[src/rtl/dm_pkg.sv]
// Shared types and defaults for the LSU data-memory bridge.
package dm_pkg;

   typedef enum logic [1:0] {IDLE, WR_ACK, RD_WAIT} dm_state_e;

   localparam logic [3:0]  WEB_NONE     = 4'b1111;
   localparam logic [31:0] DM_BASE_DEF  = 32'h0001_0000;
   localparam int          DM_DEPTH_DEF = 16384;

endpackage

[src/rtl/dm_addr_decode.sv]
// Byte address to SRAM word address decode for a power-of-two memory window.
module dm_addr_decode #(
   parameter logic [31:0] BASE  = 32'h0001_0000,
   parameter int          DEPTH = 16384,
   parameter int          AW    = $clog2(DEPTH)
) (
   input  logic [31:0]   addr_i,
   output logic          in_range_o,
   output logic [AW-1:0] word_o
);

   // One extra bit so DEPTH*4 == 2^32 would still compare correctly.
   localparam logic [32:0] LIMIT = 33'(DEPTH) << 2;

   logic [31:0] off;

   assign off        = addr_i - BASE;
   assign in_range_o = ({1'b0, off} < LIMIT);
   assign word_o     = off[AW+1:2];

endmodule

[src/rtl/lsu_dm_bridge.sv]
// Arbitrates committed stores and loads onto the single-port data SRAM and
// returns write acks, load words and out-of-window errors to the LSU.
module lsu_dm_bridge
   import dm_pkg::*;
#(
   parameter logic [31:0] DM_BASE  = DM_BASE_DEF,
   parameter int          DM_DEPTH = DM_DEPTH_DEF,
   parameter int          READ_LAT = 1
) (
   input  logic                        clk,
   input  logic                        rst,
   input  logic [31:0]                 ld_st_req_addr,
   input  logic                        store_req_valid,
   output logic                        store_req_ready,
   input  logic [3:0]                  store_strb,
   input  logic [31:0]                 store_data,
   output logic                        store_data_valid,
   input  logic                        load_req_valid,
   output logic                        load_req_ready,
   output logic                        load_data_valid,
   output logic [31:0]                 load_data,
   output logic                        oob_err,
   output logic                        DM_CEB,
   output logic [3:0]                  DM_WEB,
   output logic [$clog2(DM_DEPTH)-1:0] DM_A,
   output logic [31:0]                 DM_DI,
   input  logic [31:0]                 DM_DO
);

   localparam int AW = $clog2(DM_DEPTH);

   dm_state_e     state_q, state_d;
   logic [1:0]    cnt_q, cnt_d;
   logic          inr_q, inr_d;
   logic          in_range;
   logic [AW-1:0] word;
   logic          idle, st_acc, ld_acc;

   dm_addr_decode #(.BASE(DM_BASE), .DEPTH(DM_DEPTH), .AW(AW)) u_dec (
      .addr_i     (ld_st_req_addr),
      .in_range_o (in_range),
      .word_o     (word)
   );

   // Held off while rst is high so nothing is accepted or strobed during reset.
   assign idle            = (state_q == IDLE) && !rst;
   assign st_acc          = idle && store_req_valid;
   assign ld_acc          = idle && load_req_valid && !store_req_valid;
   assign store_req_ready = idle;
   assign load_req_ready  = idle && !store_req_valid;
   assign DM_A            = word;
   assign DM_DI           = store_data;

   always_ff @(posedge clk or posedge rst) begin
      if (rst) begin
         state_q <= IDLE;
         cnt_q   <= '0;
         inr_q   <= 1'b0;
      end else begin
         state_q <= state_d;
         cnt_q   <= cnt_d;
         inr_q   <= inr_d;
      end
   end

   always_comb begin
      state_d          = state_q;
      cnt_d            = cnt_q;
      inr_d            = inr_q;
      DM_CEB           = 1'b1;
      DM_WEB           = WEB_NONE;
      store_data_valid = 1'b0;
      load_data_valid  = 1'b0;
      load_data        = 32'h0;
      oob_err          = 1'b0;
      case (state_q)
         IDLE: begin
            if (st_acc) begin
               state_d = WR_ACK;
               inr_d   = in_range;
               DM_CEB  = !in_range;
               DM_WEB  = in_range ? store_strb : WEB_NONE;
            end else if (ld_acc) begin
               state_d = RD_WAIT;
               cnt_d   = 2'(READ_LAT - 1);
               inr_d   = in_range;
               DM_CEB  = !in_range;
            end
         end
         WR_ACK: begin
            store_data_valid = 1'b1;
            oob_err          = !inr_q;
            state_d          = IDLE;
         end
         RD_WAIT: begin
            if (cnt_q == 2'd0) begin
               load_data_valid = 1'b1;
               load_data       = inr_q ? DM_DO : 32'h0;
               oob_err         = !inr_q;
               state_d         = IDLE;
            end else begin
               cnt_d = cnt_q - 2'd1;
            end
         end
         default: state_d = IDLE;
      endcase
   end

endmodule

[config.mk]
export PLATFORM = ihp-sg13g2
export DESIGN_NAME = lsu_dm_bridge
export DESIGN_NICKNAME = d
export VERILOG_FILES = /design/src/rtl/dm_pkg.sv /design/src/rtl/dm_addr_decode.sv /design/src/rtl/lsu_dm_bridge.sv
export SDC_FILE = /design/constraint.sdc
export NUM_CORES = 1
export LEC_CHECK = 0
export BUFFER_PORTS_ARGS = -buffer_cell sg13g2_buf_2
export CELL_PAD_IN_SITES_DETAIL_PLACEMENT = 1
export CELL_PAD_IN_SITES_GLOBAL_PLACEMENT = 2
export CORE_MARGIN = 22
export CORE_UTILIZATION = 10
export DETAILED_ROUTE_END_ITERATION = 16
export PLACE_DENSITY = 0.86
export SYNTH_ARGS = -nofsm -noshare
export SYNTH_HDL_FRONTEND = slang
export SYNTH_SLANG_ARGS = --single-unit
[constraint.sdc]
create_clock -name clk -period 2.4 [get_ports clk]
set_input_delay 0.48 -clock clk [delete_from_list [all_inputs] [get_ports clk]]
set_output_delay 0.48 -clock clk [all_outputs]
set_load 0.02 [all_outputs]
[ihp-sg13g2_excerpts/config.mk]
# Some lines of ihp-sg13g2/config.mk
# The design's config.mk overrides what is set with ?=.
export DONT_USE_CELLS += \
sg13g2_lgcp_1 \
sg13g2_sighold \
sg13g2_slgcp_1 \
sg13g2_dfrbp_2
export CORE_MARGIN ?= 17.5
export PLACE_DENSITY ?= 0.65
export MIN_ROUTING_LAYER    ?= Metal2
export MAX_ROUTING_LAYER    ?= Metal5
[ihp-sg13g2_excerpts/tech.lef]
# Some lines of ihp-sg13g2/lef/sg13g2_tech.lef
LAYER Metal2
  TYPE ROUTING ;
  DIRECTION VERTICAL ;
  PITCH 0.48 ;
  WIDTH 0.20 ;
END Metal2
LAYER Metal3
  TYPE ROUTING ;
  DIRECTION HORIZONTAL ;
  PITCH 0.42 ;
  WIDTH 0.20 ;
END Metal3
LAYER Metal4
  TYPE ROUTING ;
  DIRECTION VERTICAL ;
  PITCH 0.48 ;
  WIDTH 0.20 ;
END Metal4
LAYER Metal5
  TYPE ROUTING ;
  DIRECTION HORIZONTAL ;
  PITCH 0.42 ;
  WIDTH 0.20 ;
END Metal5
# Some lines of ihp-sg13g2/lef/sg13g2_stdcell.lef
SITE CoreSite
  CLASS CORE ;
  SIZE 0.48 BY 3.78 ;
END CoreSite
[ihp-sg13g2_excerpts/setRC.tcl]
# Some lines of ihp-sg13g2/setRC.tcl
# Resistance in kohm and capacitance in pF, per um of wire. Final timing uses extracted values instead.
set_layer_rc -layer Metal2 -resistance 2.53519E-03 -capacitance 1.69121E-04
set_layer_rc -layer Metal3 -resistance 1.54329E-03 -capacitance 1.82832E-04
set_layer_rc -layer Metal4 -resistance 6.31424E-04 -capacitance 1.66454E-04
set_layer_rc -layer Metal5 -resistance 6.84051E-04 -capacitance 8.57431E-05
set_wire_rc -signal -resistance 2.07259E-03 -capacitance 1.73072E-04
set_wire_rc -clock -resistance 2.48603E-03 -capacitance 1.44812E-04
[ihp-sg13g2_excerpts/cells.lib]
/* Excerpt of the cell library that the flow read, with its values unchanged. It holds, for a
   selection of cell families, the type with the most total area after synthesis (run 1). Some cells
   of the worst setup path after layout (run 1) are included. Some of that path's arcs have their
   delay table, in full. Further tables are examples, with their first few index points only.
   Everything else is left out. */
/* ihp-sg13g2/lib/sg13g2_stdcell_typ_1p20V_25C.lib */
library (sg13g2_stdcell_typ_1p20V_25C) {
  delay_model : table_lookup;
  capacitive_load_unit (1,pf);
  leakage_power_unit : "1pW";
  time_unit : "1ns";
  voltage_unit : "1V";
  nom_temperature : 25;
  nom_voltage : 1.2;
  operating_conditions (sg13g2_stdcell_typ_1p20V_25C) {
    process : 1;
    temperature : 25;
    voltage : 1.2;
  }
  power_lut_template (POWER_7x7ds1) {
    variable_1 : input_transition_time;
    variable_2 : total_output_net_capacitance;
  }
  lu_table_template (TIMING_DELAY_7x7ds1) {
    variable_1 : input_net_transition;
    variable_2 : total_output_net_capacitance;
  }
  cell (sg13g2_and2_1) {
    area : 9.072;
    cell_leakage_power : 137.61;
    pin (X) {
      direction : "output";
      function : "(A*B)";
      internal_power () {
        related_pin : "B";
        rise_power (POWER_7x7ds1) {
          index_1 ("0.0186, 0.0966");
          index_2 ("0.001, 0.0234, 0.039");
          values ( \
            "0.00794628, 0.00835555, 0.00835794", \
            "0.00769558, 0.00806195, 0.00815991" \
          );
        }
      }
    }
    pin (A) {
      direction : "input";
      capacitance : 0.00254256;
      rise_capacitance : 0.00254437;
      fall_capacitance : 0.00254074;
    }
    pin (B) {
      direction : "input";
      capacitance : 0.00253612;
      rise_capacitance : 0.0025895;
      fall_capacitance : 0.00248274;
    }
  }
  cell (sg13g2_and2_2) {
    area : 10.8864;
    pin (X) {
      direction : "output";
      function : "(A*B)";
      timing () {
        related_pin : "B";
        timing_sense : positive_unate;
        timing_type : combinational;
        cell_rise (TIMING_DELAY_7x7ds1) {
          index_1 ("0.0186, 0.0966, 0.174, 0.3294, 0.6408, 1.263, 2.5074");
          index_2 ("0.001, 0.0468, 0.078, 0.1296, 0.216, 0.36, 0.6");
          values ( \
            "0.0863817, 0.164218, 0.208246, 0.280281, 0.400073, 0.599395, 0.931629", \
            "0.119986, 0.198528, 0.24261, 0.314469, 0.434329, 0.633674, 0.965843", \
            "0.144608, 0.224905, 0.269037, 0.341002, 0.460875, 0.660283, 0.993076", \
            "0.181627, 0.265615, 0.309697, 0.381248, 0.500942, 0.700111, 1.03208", \
            "0.235511, 0.327055, 0.370792, 0.442369, 0.561368, 0.760781, 1.09274", \
            "0.307934, 0.414085, 0.460001, 0.531162, 0.650285, 0.849322, 1.18049", \
            "0.403586, 0.532255, 0.582371, 0.656539, 0.775702, 0.97391, 1.30546" \
          );
        }
      }
    }
    pin (A) {
      direction : "input";
      capacitance : 0.00253864;
      rise_capacitance : 0.00254264;
      fall_capacitance : 0.00253463;
    }
    pin (B) {
      direction : "input";
      capacitance : 0.00255322;
      rise_capacitance : 0.00261141;
      fall_capacitance : 0.00249503;
    }
  }
  cell (sg13g2_buf_1) {
    area : 7.2576;
    cell_leakage_power : 110.317;
    pin (X) {
      direction : "output";
      function : "A";
      internal_power () {
        related_pin : "A";
        rise_power (POWER_7x7ds1) {
          index_1 ("0.0186, 0.0966");
          index_2 ("0.001, 0.0234");
          values ( \
            "0.00571442, 0.00612442", \
            "0.00544305, 0.00577911" \
          );
        }
      }
    }
    pin (A) {
      direction : "input";
      capacitance : 0.00226339;
      rise_capacitance : 0.00229273;
      fall_capacitance : 0.00223405;
    }
  }
  cell (sg13g2_dfrbpq_1) {
    area : 48.9888;
    cell_leakage_power : 510.516;
    pin (Q) {
      direction : "output";
      function : "IQ";
      timing () {
        related_pin : "CLK";
        timing_sense : non_unate;
        timing_type : rising_edge;
        cell_fall (TIMING_DELAY_7x7ds1) {
          index_1 ("0.0186, 0.0966, 0.174, 0.3294, 0.6408, 1.263, 2.5074");
          index_2 ("0.001, 0.0234, 0.039, 0.0648, 0.108, 0.18, 0.3");
          values ( \
            "0.154285, 0.209118, 0.243731, 0.300859, 0.396453, 0.555453, 0.820278", \
            "0.191894, 0.246853, 0.281603, 0.338701, 0.434144, 0.593605, 0.857955", \
            "0.217177, 0.272107, 0.306819, 0.363899, 0.459339, 0.618299, 0.883161", \
            "0.253708, 0.308658, 0.343414, 0.400468, 0.495945, 0.654813, 0.919667", \
            "0.304544, 0.359502, 0.394272, 0.451322, 0.546755, 0.705678, 0.97054", \
            "0.373717, 0.428682, 0.463415, 0.520528, 0.615938, 0.774976, 1.03977", \
            "0.460282, 0.51517, 0.549932, 0.607023, 0.702482, 0.861511, 1.12629" \
          );
        }
      }
    }
    pin (CLK) {
      direction : "input";
      capacitance : 0.00276968;
      rise_capacitance : 0.00296935;
      fall_capacitance : 0.00253673;
    }
    pin (D) {
      direction : "input";
      capacitance : 0.00141962;
      rise_capacitance : 0.00140953;
      fall_capacitance : 0.00142972;
    }
    pin (RESET_B) {
      direction : "input";
      capacitance : 0.00508666;
      rise_capacitance : 0.00509659;
      fall_capacitance : 0.00507838;
    }
    ff (IQ,IQN) {
      clear : "RESET_B'";
      clocked_on : "CLK";
      next_state : "D";
    }
  }
}
* Use of the excerpt's cells after synthesis (run 1)
Cells by type:
- buf_1 | count 46, total area 333.8 um2
- and2_1 | count 34, total area 308.4 um2
- dfrbpq_1 | count 5, total area 244.9 um2
- and2_2 | count 1, total area 10.9 um2
- other types (16) | count 34, total area 373.8 um2
- all cells | count 120, total area 1271.9 um2

* Worst setup path after layout (run 1), arc by arc
Loads are pin plus wire capacitance. Wire resistance can move a delay away from a plain table lookup.
Start of the path: path type register to output, clock arrival at the launching flip-flop 0.1562 ns
Arcs:
- dfrbpq_1 | arc CLK->Q, transitions rise->fall, wire delay to the input 0.0000 ns, slew at the input 0.0295 ns, fanout 3, output load 0.0154 pF, arc delay 0.1948 ns, arrival at the output 0.3510 ns
- nand2b_2 | arc A_N->Y, transitions fall->fall, wire delay to the input 0.0002 ns, slew at the input 0.0554 ns, fanout 5, output load 0.0253 pF, arc delay 0.1572 ns, arrival at the output 0.5084 ns
- nor2b_2 | arc A->Y, transitions fall->rise, wire delay to the input 0.0002 ns, slew at the input 0.0937 ns, fanout 3, output load 0.0130 pF, arc delay 0.0900 ns, arrival at the output 0.5986 ns
- and2_2 | arc B->X, transitions rise->rise, wire delay to the input 0.0001 ns, slew at the input 0.0799 ns, fanout 7, output load 0.0406 pF, arc delay 0.1800 ns, arrival at the output 0.7787 ns
- buf_1 | arc A->X, transitions rise->rise, wire delay to the input 0.0006 ns, slew at the input 0.0978 ns, fanout 7, output load 0.0242 pF, arc delay 0.1516 ns, arrival at the output 0.9308 ns
- buf_1 | arc A->X, transitions rise->rise, wire delay to the input 0.0002 ns, slew at the input 0.1051 ns, fanout 6, output load 0.0227 pF, arc delay 0.1493 ns, arrival at the output 1.0803 ns
- and2_1 | arc B->X, transitions rise->rise, wire delay to the input 0.0002 ns, slew at the input 0.0997 ns, fanout 1, output load 0.0052 pF, arc delay 0.1158 ns, arrival at the output 1.1963 ns
- buf_2 | arc A->X, transitions rise->rise, wire delay to the input 0.0000 ns, slew at the input 0.0356 ns, fanout 1, output load 0.0256 pF, arc delay 0.1017 ns, arrival at the output 1.2980 ns
End of the path: data arrival time 1.2984 ns, data required time 1.9200 ns, slack 0.6216 ns

==> flow_metrics.env, run 1 <==
export IMPL_post_cts_resized=0
export IMPL_arrival_ns=1.30
export IMPL_nets=281
export IMPL_crit_fanout=7
export IMPL_setup_viol=0
export IMPL_max_cap_viol_count=0
export IMPL_syn_avg_cell_area_um2=10.6
export IMPL_cts_hold_buf=0
export IMPL_p_leak_nw=644
export IMPL_switchingPower_uw=41.6
export IMPL_htreeDepth=1
export IMPL_place_congestion=0.609
export IMPL_layout_min_cycle_time_ns=1.78
export IMPL_wl_um=5550
export IMPL_place_hpwl_um=5090
export IMPL_min_path_type="reg2reg"
export IMPL_ys_ff_latch=5
export IMPL_crit_type="reg2out"
export IMPL_synth_main_ff_cell="dfrbpq_1"
export IMPL_wl_metal2_um=2960
export IMPL_skew_ns=0.000839
export IMPL_powerDensity_nw_per_um2=129
export IMPL_max_slew_worst_pin_slew_ns=0.212
export IMPL_diodes=0
export IMPL_area_growth_pct=43.5
export IMPL_die_area_um2=24600
export IMPL_root_buffer="buf_4"
export IMPL_tap_cells=0
export IMPL_max_freq_mhz=562
export IMPL_synth_warnings=1
export IMPL_detail_route_antenna_nets=0
export IMPL_dr_first_iter_drc_count=15
export IMPL_power_frac_comb_pct=21.3
export IMPL_fin_crit_sh_pct=74.1
export IMPL_rr_worst_depth=4
export IMPL_clock_sinks=5
export IMPL_relSlewSlack_pct=91.5
export IMPL_grt_pass1_wl_um=7530
export IMPL_synth_common_cells="buf_1, and2_1, dfrbpq_1, nand2b_1, o21ai_1"
export IMPL_ys_top_cells_by_area="buf_1, and2_1, dfrbpq_1"
export IMPL_wl_metal4_um=0
export IMPL_syn_num_nets=224
export IMPL_layout_drive_gt1_share_pct=59.7
export IMPL_first_pass_iters=2
export IMPL_rsz0062_at_grt="no"
export IMPL_pwr_share_seq_pct=49.4
export IMPL_setup_worst_path_start_class="register"
export IMPL_final_core_util_pct=14.8
export IMPL_grt_usage_pct=2.90
export IMPL_internal_power_uw=193
export IMPL_synth_most_common_cell="buf_1"
export IMPL_yosysTopAreaCell="buf_1"
export IMPL_drv_fanout=0
export IMPL_cp_endpoint="load_data[23]"
export IMPL_vias=856
export IMPL_reg2reg_to="cnt_q[0]"
export IMPL_cts_path_max_buffers=2
export IMPL_antenna_found_initial=0
export IMPL_rows=29
export IMPL_grt_pass1_vias=993
export IMPL_dpl_worst_slack_ns=0.662
export IMPL_drc_errors=0
export IMPL_overflow=0
export IMPL_yosysSeqAreaShare_pct=19.3
export IMPL_clk_latency_ns=0.16
export IMPL_cts_tree="built"
export IMPL_die_h_um=157
export IMPL_fin_ws_ns=0.622
export IMPL_ir_drop_uv=1730
export IMPL_path_clk_slew_ns=0.03
export IMPL_wl_per_cell_um=31.5
export IMPL_die_x_um=157
export IMPL_io_pins=192
export IMPL_yosysTopAreaCellShare_pct=26.2
export IMPL_cts_setup_buffers=0
export IMPL_synth_cells=120
export IMPL_io_buffers=97
export IMPL_critPathCaptureType="output port"
export IMPL_critPathLaunch="state_q[0]"
export IMPL_regToRegSetupSlack_ns=1.62
export IMPL_via_per_inst=4.86
export IMPL_status="finished clean"
export IMPL_grt_max_degree=9
export IMPL_yosys_cell_types_count=20
export IMPL_clock_power_share_pct=29.2
export IMPL_slew_violations=0
export IMPL_fin_tns_setup_ns=0
export IMPL_cp_required_ns=1.92
export IMPL_r2r_start="state_q[1]"
export IMPL_wl_metal3_um=2590
export IMPL_cts_buffers=3
export IMPL_core_area_um2=12300
export IMPL_finalHoldViolCount=0
export IMPL_netlist_area_um2=1270
export IMPL_swShare_pct=17.7
export IMPL_start_util_pct=10.3
-- worst min-delay path by stage --
stage / start / end / slack, ns / cells after the start
finish: inr_q / inr_q / 0.30 / 2
global route: inr_q / inr_q / 0.31 / 2
CTS: inr_q / inr_q / 0.30 / 2
detailed placement: inr_q / inr_q / 0.29 / 2
global placement: cnt_q[1] / cnt_q[1] / 0.29 / 2
floorplan: inr_q / inr_q / 0.27 / 2
-- cells by family after synthesis --
| kind of cell | Yosys count | share of synthesized area (%) |
|---|---|---|
| AOI/OAI and AO/OA | 5 | 3.57 |
| buffers and inverters | 51 | 32.7 |
| and+or+nand+nor | 59 | 44.5 |
| DFF | 5 | 19.3 |
-- critical path, cell delays in order (launching register included) --
cell and delay, ns:
dfrbpq_1 0.19, nand2b_2 0.16, nor2b_2 0.09, and2_2 0.18, buf_1 0.15, buf_1 0.15, and2_1 0.12, buf_2 0.10
-- power by group through the flow --
stage | Clock [mW] | Sequential (mW) | Combinational (mW)
floorplan | 0 | 0.117 | 0.0530
global placement | 0 | 0.117 | 0.0491
detailed placement | 0 | 0.117 | 0.0504
CTS | 0.0698 | 0.116 | 0.0506
global route | 0.0738 | 0.116 | 0.0540
finish | 0.0687 | 0.116 | 0.0501
-- area by class of cell --
class / instances / area, um^2
fill: 998 / 10500
timing repair buffer: 101 / 909
multi-input combinational: 64 / 611
sequential: 5 / 245
clock buffer: 3 / 43.5
inverter: 2 / 10.9
clock inverter: 1 / 5.44
-- flip-flops by register name (all words and copies together), names as in the netlist --
register,cells
state_q,2
cnt_q,2
inr_q,1
-- stage by stage --
stage               hold slack [ns]  instances  instance area (um^2)  total power, mW
global placement              0.289        172                  1780            0.166
CTS                           0.302        176                  1830            0.237
finish                        0.298        176                  1830            0.235
global route                  0.307        176                  1830            0.244
detailed placement            0.294        172                  1780            0.168
floorplan                     0.272        120                  1270            0.170
-- metal layers --
| metal | vias to the layer above | share of wire, % | global-route usage, % |
|---|---|---|---|
| Metal1 | 446 | - | - |
| Metal2 | 410 | 53 | 6.93 |
| Metal3 | 0 | 47 | 4.88 |
| Metal4 | 0 | 0 | 0.0190 |
| Metal5 | - | 0 | 0 |
-- layout by cell type (no fill, tap or decap) --
| cell | Yosys | layout |
|---|---|---|
| nor2_2 | 1 | 1 |
| nand2b_2 | 1 | 1 |
| nand3_1 | 2 | 2 |
| dfrbpq_1 | 5 | 5 |
| nor2b_1 | 3 | 3 |
| buf_4 | 0 | 3 |
| and4_1 | 1 | 1 |
| nand2_1 | 1 | 1 |
| nor2b_2 | 1 | 1 |
| o21ai_1 | 5 | 5 |
| nor2_1 | 2 | 2 |
| or2_1 | 1 | 1 |
| nand2b_1 | 5 | 5 |
| buf_1 | 46 | 4 |
| buf_2 | 0 | 97 |
| nor4_1 | 4 | 4 |
| inv_1 | 2 | 3 |
| nor3_2 | 1 | 1 |
| and2_1 | 34 | 34 |
| and2_2 | 1 | 1 |
| nand3b_1 | 1 | 1 |
(Power assumes the default switching activity.)
==> run 2, diff against run 1 <==
==> constraint.sdc (replaced) <==
create_clock -name clk -period 1.85 [get_ports clk]
set_input_delay 0.37 -clock clk [delete_from_list [all_inputs] [get_ports clk]]
set_output_delay 0.37 -clock clk [all_outputs]
set_load 0.02 [all_outputs]
==> run 2 against run 1 <==
  * Clock skew barely moved
  * Non-clock buffer count is 1 higher
  * Via count shrank 1.4%
  * Total power rose by 30%
  * Flip-flop and latch count unchanged
  * Critical endpoint is now load_data[25]
==> flow_metrics.env, run 2 (synthesized netlist as in run 1, its figures left out) <==
export IMPL_status="finished clean"
export IMPL_setup_worst_path_start_class="register"
export IMPL_cts_path_max_buffers=2
export IMPL_drc_errors=0
export IMPL_cts_hold_buf=0
export IMPL_layout_commonest_cell="buf_2"
export IMPL_wl_per_cell_um=31.5
export IMPL_crit_slowest_cell="dfrbpq_1"
export IMPL_skew_ns=0.000378
export IMPL_place_hpwl_um=5150
export IMPL_rsz0062_at_grt="no"
export IMPL_finalHoldViolCount=0
export IMPL_ir_drop_uv=1720
export IMPL_cts_setup_buffers=0
export IMPL_layout_min_cycle_time_ns=1.61
export IMPL_setup_viol=0
export IMPL_grt_pass1_vias=960
export IMPL_start_util_pct=10.3
export IMPL_clk_latency_ns=0.16
export IMPL_grt_usage_pct=2.90
export IMPL_htreeDepth=1
export IMPL_rows=29
export IMPL_io_pins=192
export IMPL_p_leak_nw=645
export IMPL_max_slew_worst_pin_slew_ns=0.220
export IMPL_overflow=0
export IMPL_slew_violations=0
export IMPL_relSlewSlack_pct=91.2
export IMPL_cts_buffers=3
export IMPL_grt_pass1_wl_um=7480
export IMPL_die_x_um=157
export IMPL_min_path_type="reg2reg"
export IMPL_wl_um=5570
export IMPL_post_cts_resized=0
export IMPL_dr_first_iter_drc_count=20
export IMPL_grt_max_degree=9
export IMPL_fin_ws_ns=0.240
export IMPL_nets=282
export IMPL_diodes=0
export IMPL_antenna_found_initial=0
export IMPL_cp_cell_sequence="nand2b_2 > nor2b_2 > and2_2 > buf_1 > buf_1 > and2_1 > buf_2"
export IMPL_first_pass_iters=4
export IMPL_via_per_inst=4.77
export IMPL_die_h_um=157
export IMPL_arrival_ns=1.24
export IMPL_tap_cells=0
export IMPL_clock_sinks=5
export IMPL_vias=844
export IMPL_power_total_uw=306
export IMPL_max_freq_mhz=621
export IMPL_fill_cells=987
export IMPL_powerDensity_nw_per_um2=167
export IMPL_cp_slowest_stage_delay_ns=0.19
export IMPL_layout_drive_gt1_share_pct=59.3
export IMPL_cts_tree="built"
export IMPL_dpl_worst_slack_ns=0.335
export IMPL_drv_fanout=0
export IMPL_detail_route_antenna_nets=0
export IMPL_io_buffers=97
export IMPL_crit_fanout=8
export IMPL_root_buffer="buf_4"
export IMPL_crit_type="reg2out"
export IMPL_max_cap_viol_count=0
export IMPL_layout_common_cells="buf_2, and2_1"
export IMPL_path_clk_slew_ns=0.03
export IMPL_top_regs="cnt_q: 2 flops, state_q: 2 flops, inr_q: 1 flops"
export IMPL_critPathCaptureType="output port"
export IMPL_die_area_um2=24600
export IMPL_cp_common_cell="buf_1"
export IMPL_cp_required_ns=1.48
export IMPL_core_area_um2=12300
export IMPL_fin_tns_setup_ns=0
export IMPL_area_growth_pct=44.1
export IMPL_place_congestion=0.609
export IMPL_fin_crit_sh_pct=87.0
run 2: cell count changes in the layout (fill, tap and decap cells not counted), sizes merged:
cell,change
buf,+1
run 2: area by class of cell:
class	count	area, um^2	area share, %
clock inverter	1	5.44	0.297
timing repair buffer	102	916	50.0
multi-input combinational	64	611	33.4
sequential	5	245	13.4
clock buffer	3	43.5	2.38
inverter	2	10.9	0.594
run 2: routing by layer:
metal	wire, um	track usage, %
Metal5	0	0
Metal3	2540	4.76
Metal4	77	0.0190
Metal2	2960	7.12
run 2: final timing paths:
check	startpoint	end	slack (ns)	depth (start not counted)
worst max-delay path	state_q[0]	load_data[25]	0.24	7
worst min-delay path	inr_q	inr_q	0.30	2
worst max register to register	state_q[1]	cnt_q[0]	1.08	4
worst min register to register	inr_q	inr_q	0.30	2
max in group asynchronous	rst	state_q[0]	1.31	2
min in group asynchronous	rst	state_q[1]	0.52	2
run 2: through the flow:
step	util [%]	cell area (um^2)	cells	hold WS (ns)
3_5_place_dp	14.5	1780	173	0.299
3_3_place_gp	14.5	1780	173	0.289
4_1_cts	14.9	1830	177	0.307
5_1_grt	14.9	1830	177	0.326
6_report	14.9	1830	177	0.300
2_1_floorplan	-	1270	120	0.272
run 2: power breakdown:
part | internal, mW | switching, mW
logic | 0.0403 | 0.0249
clock network | 0.0606 | 0.0288
registers | 0.149 | 0.00130
run 2: critical path, delay by kind of cell (launching register included):
kind,cells,cell delay [ns]
simple gates,4,0.53
flops,1,0.19
buf+inv,3,0.37
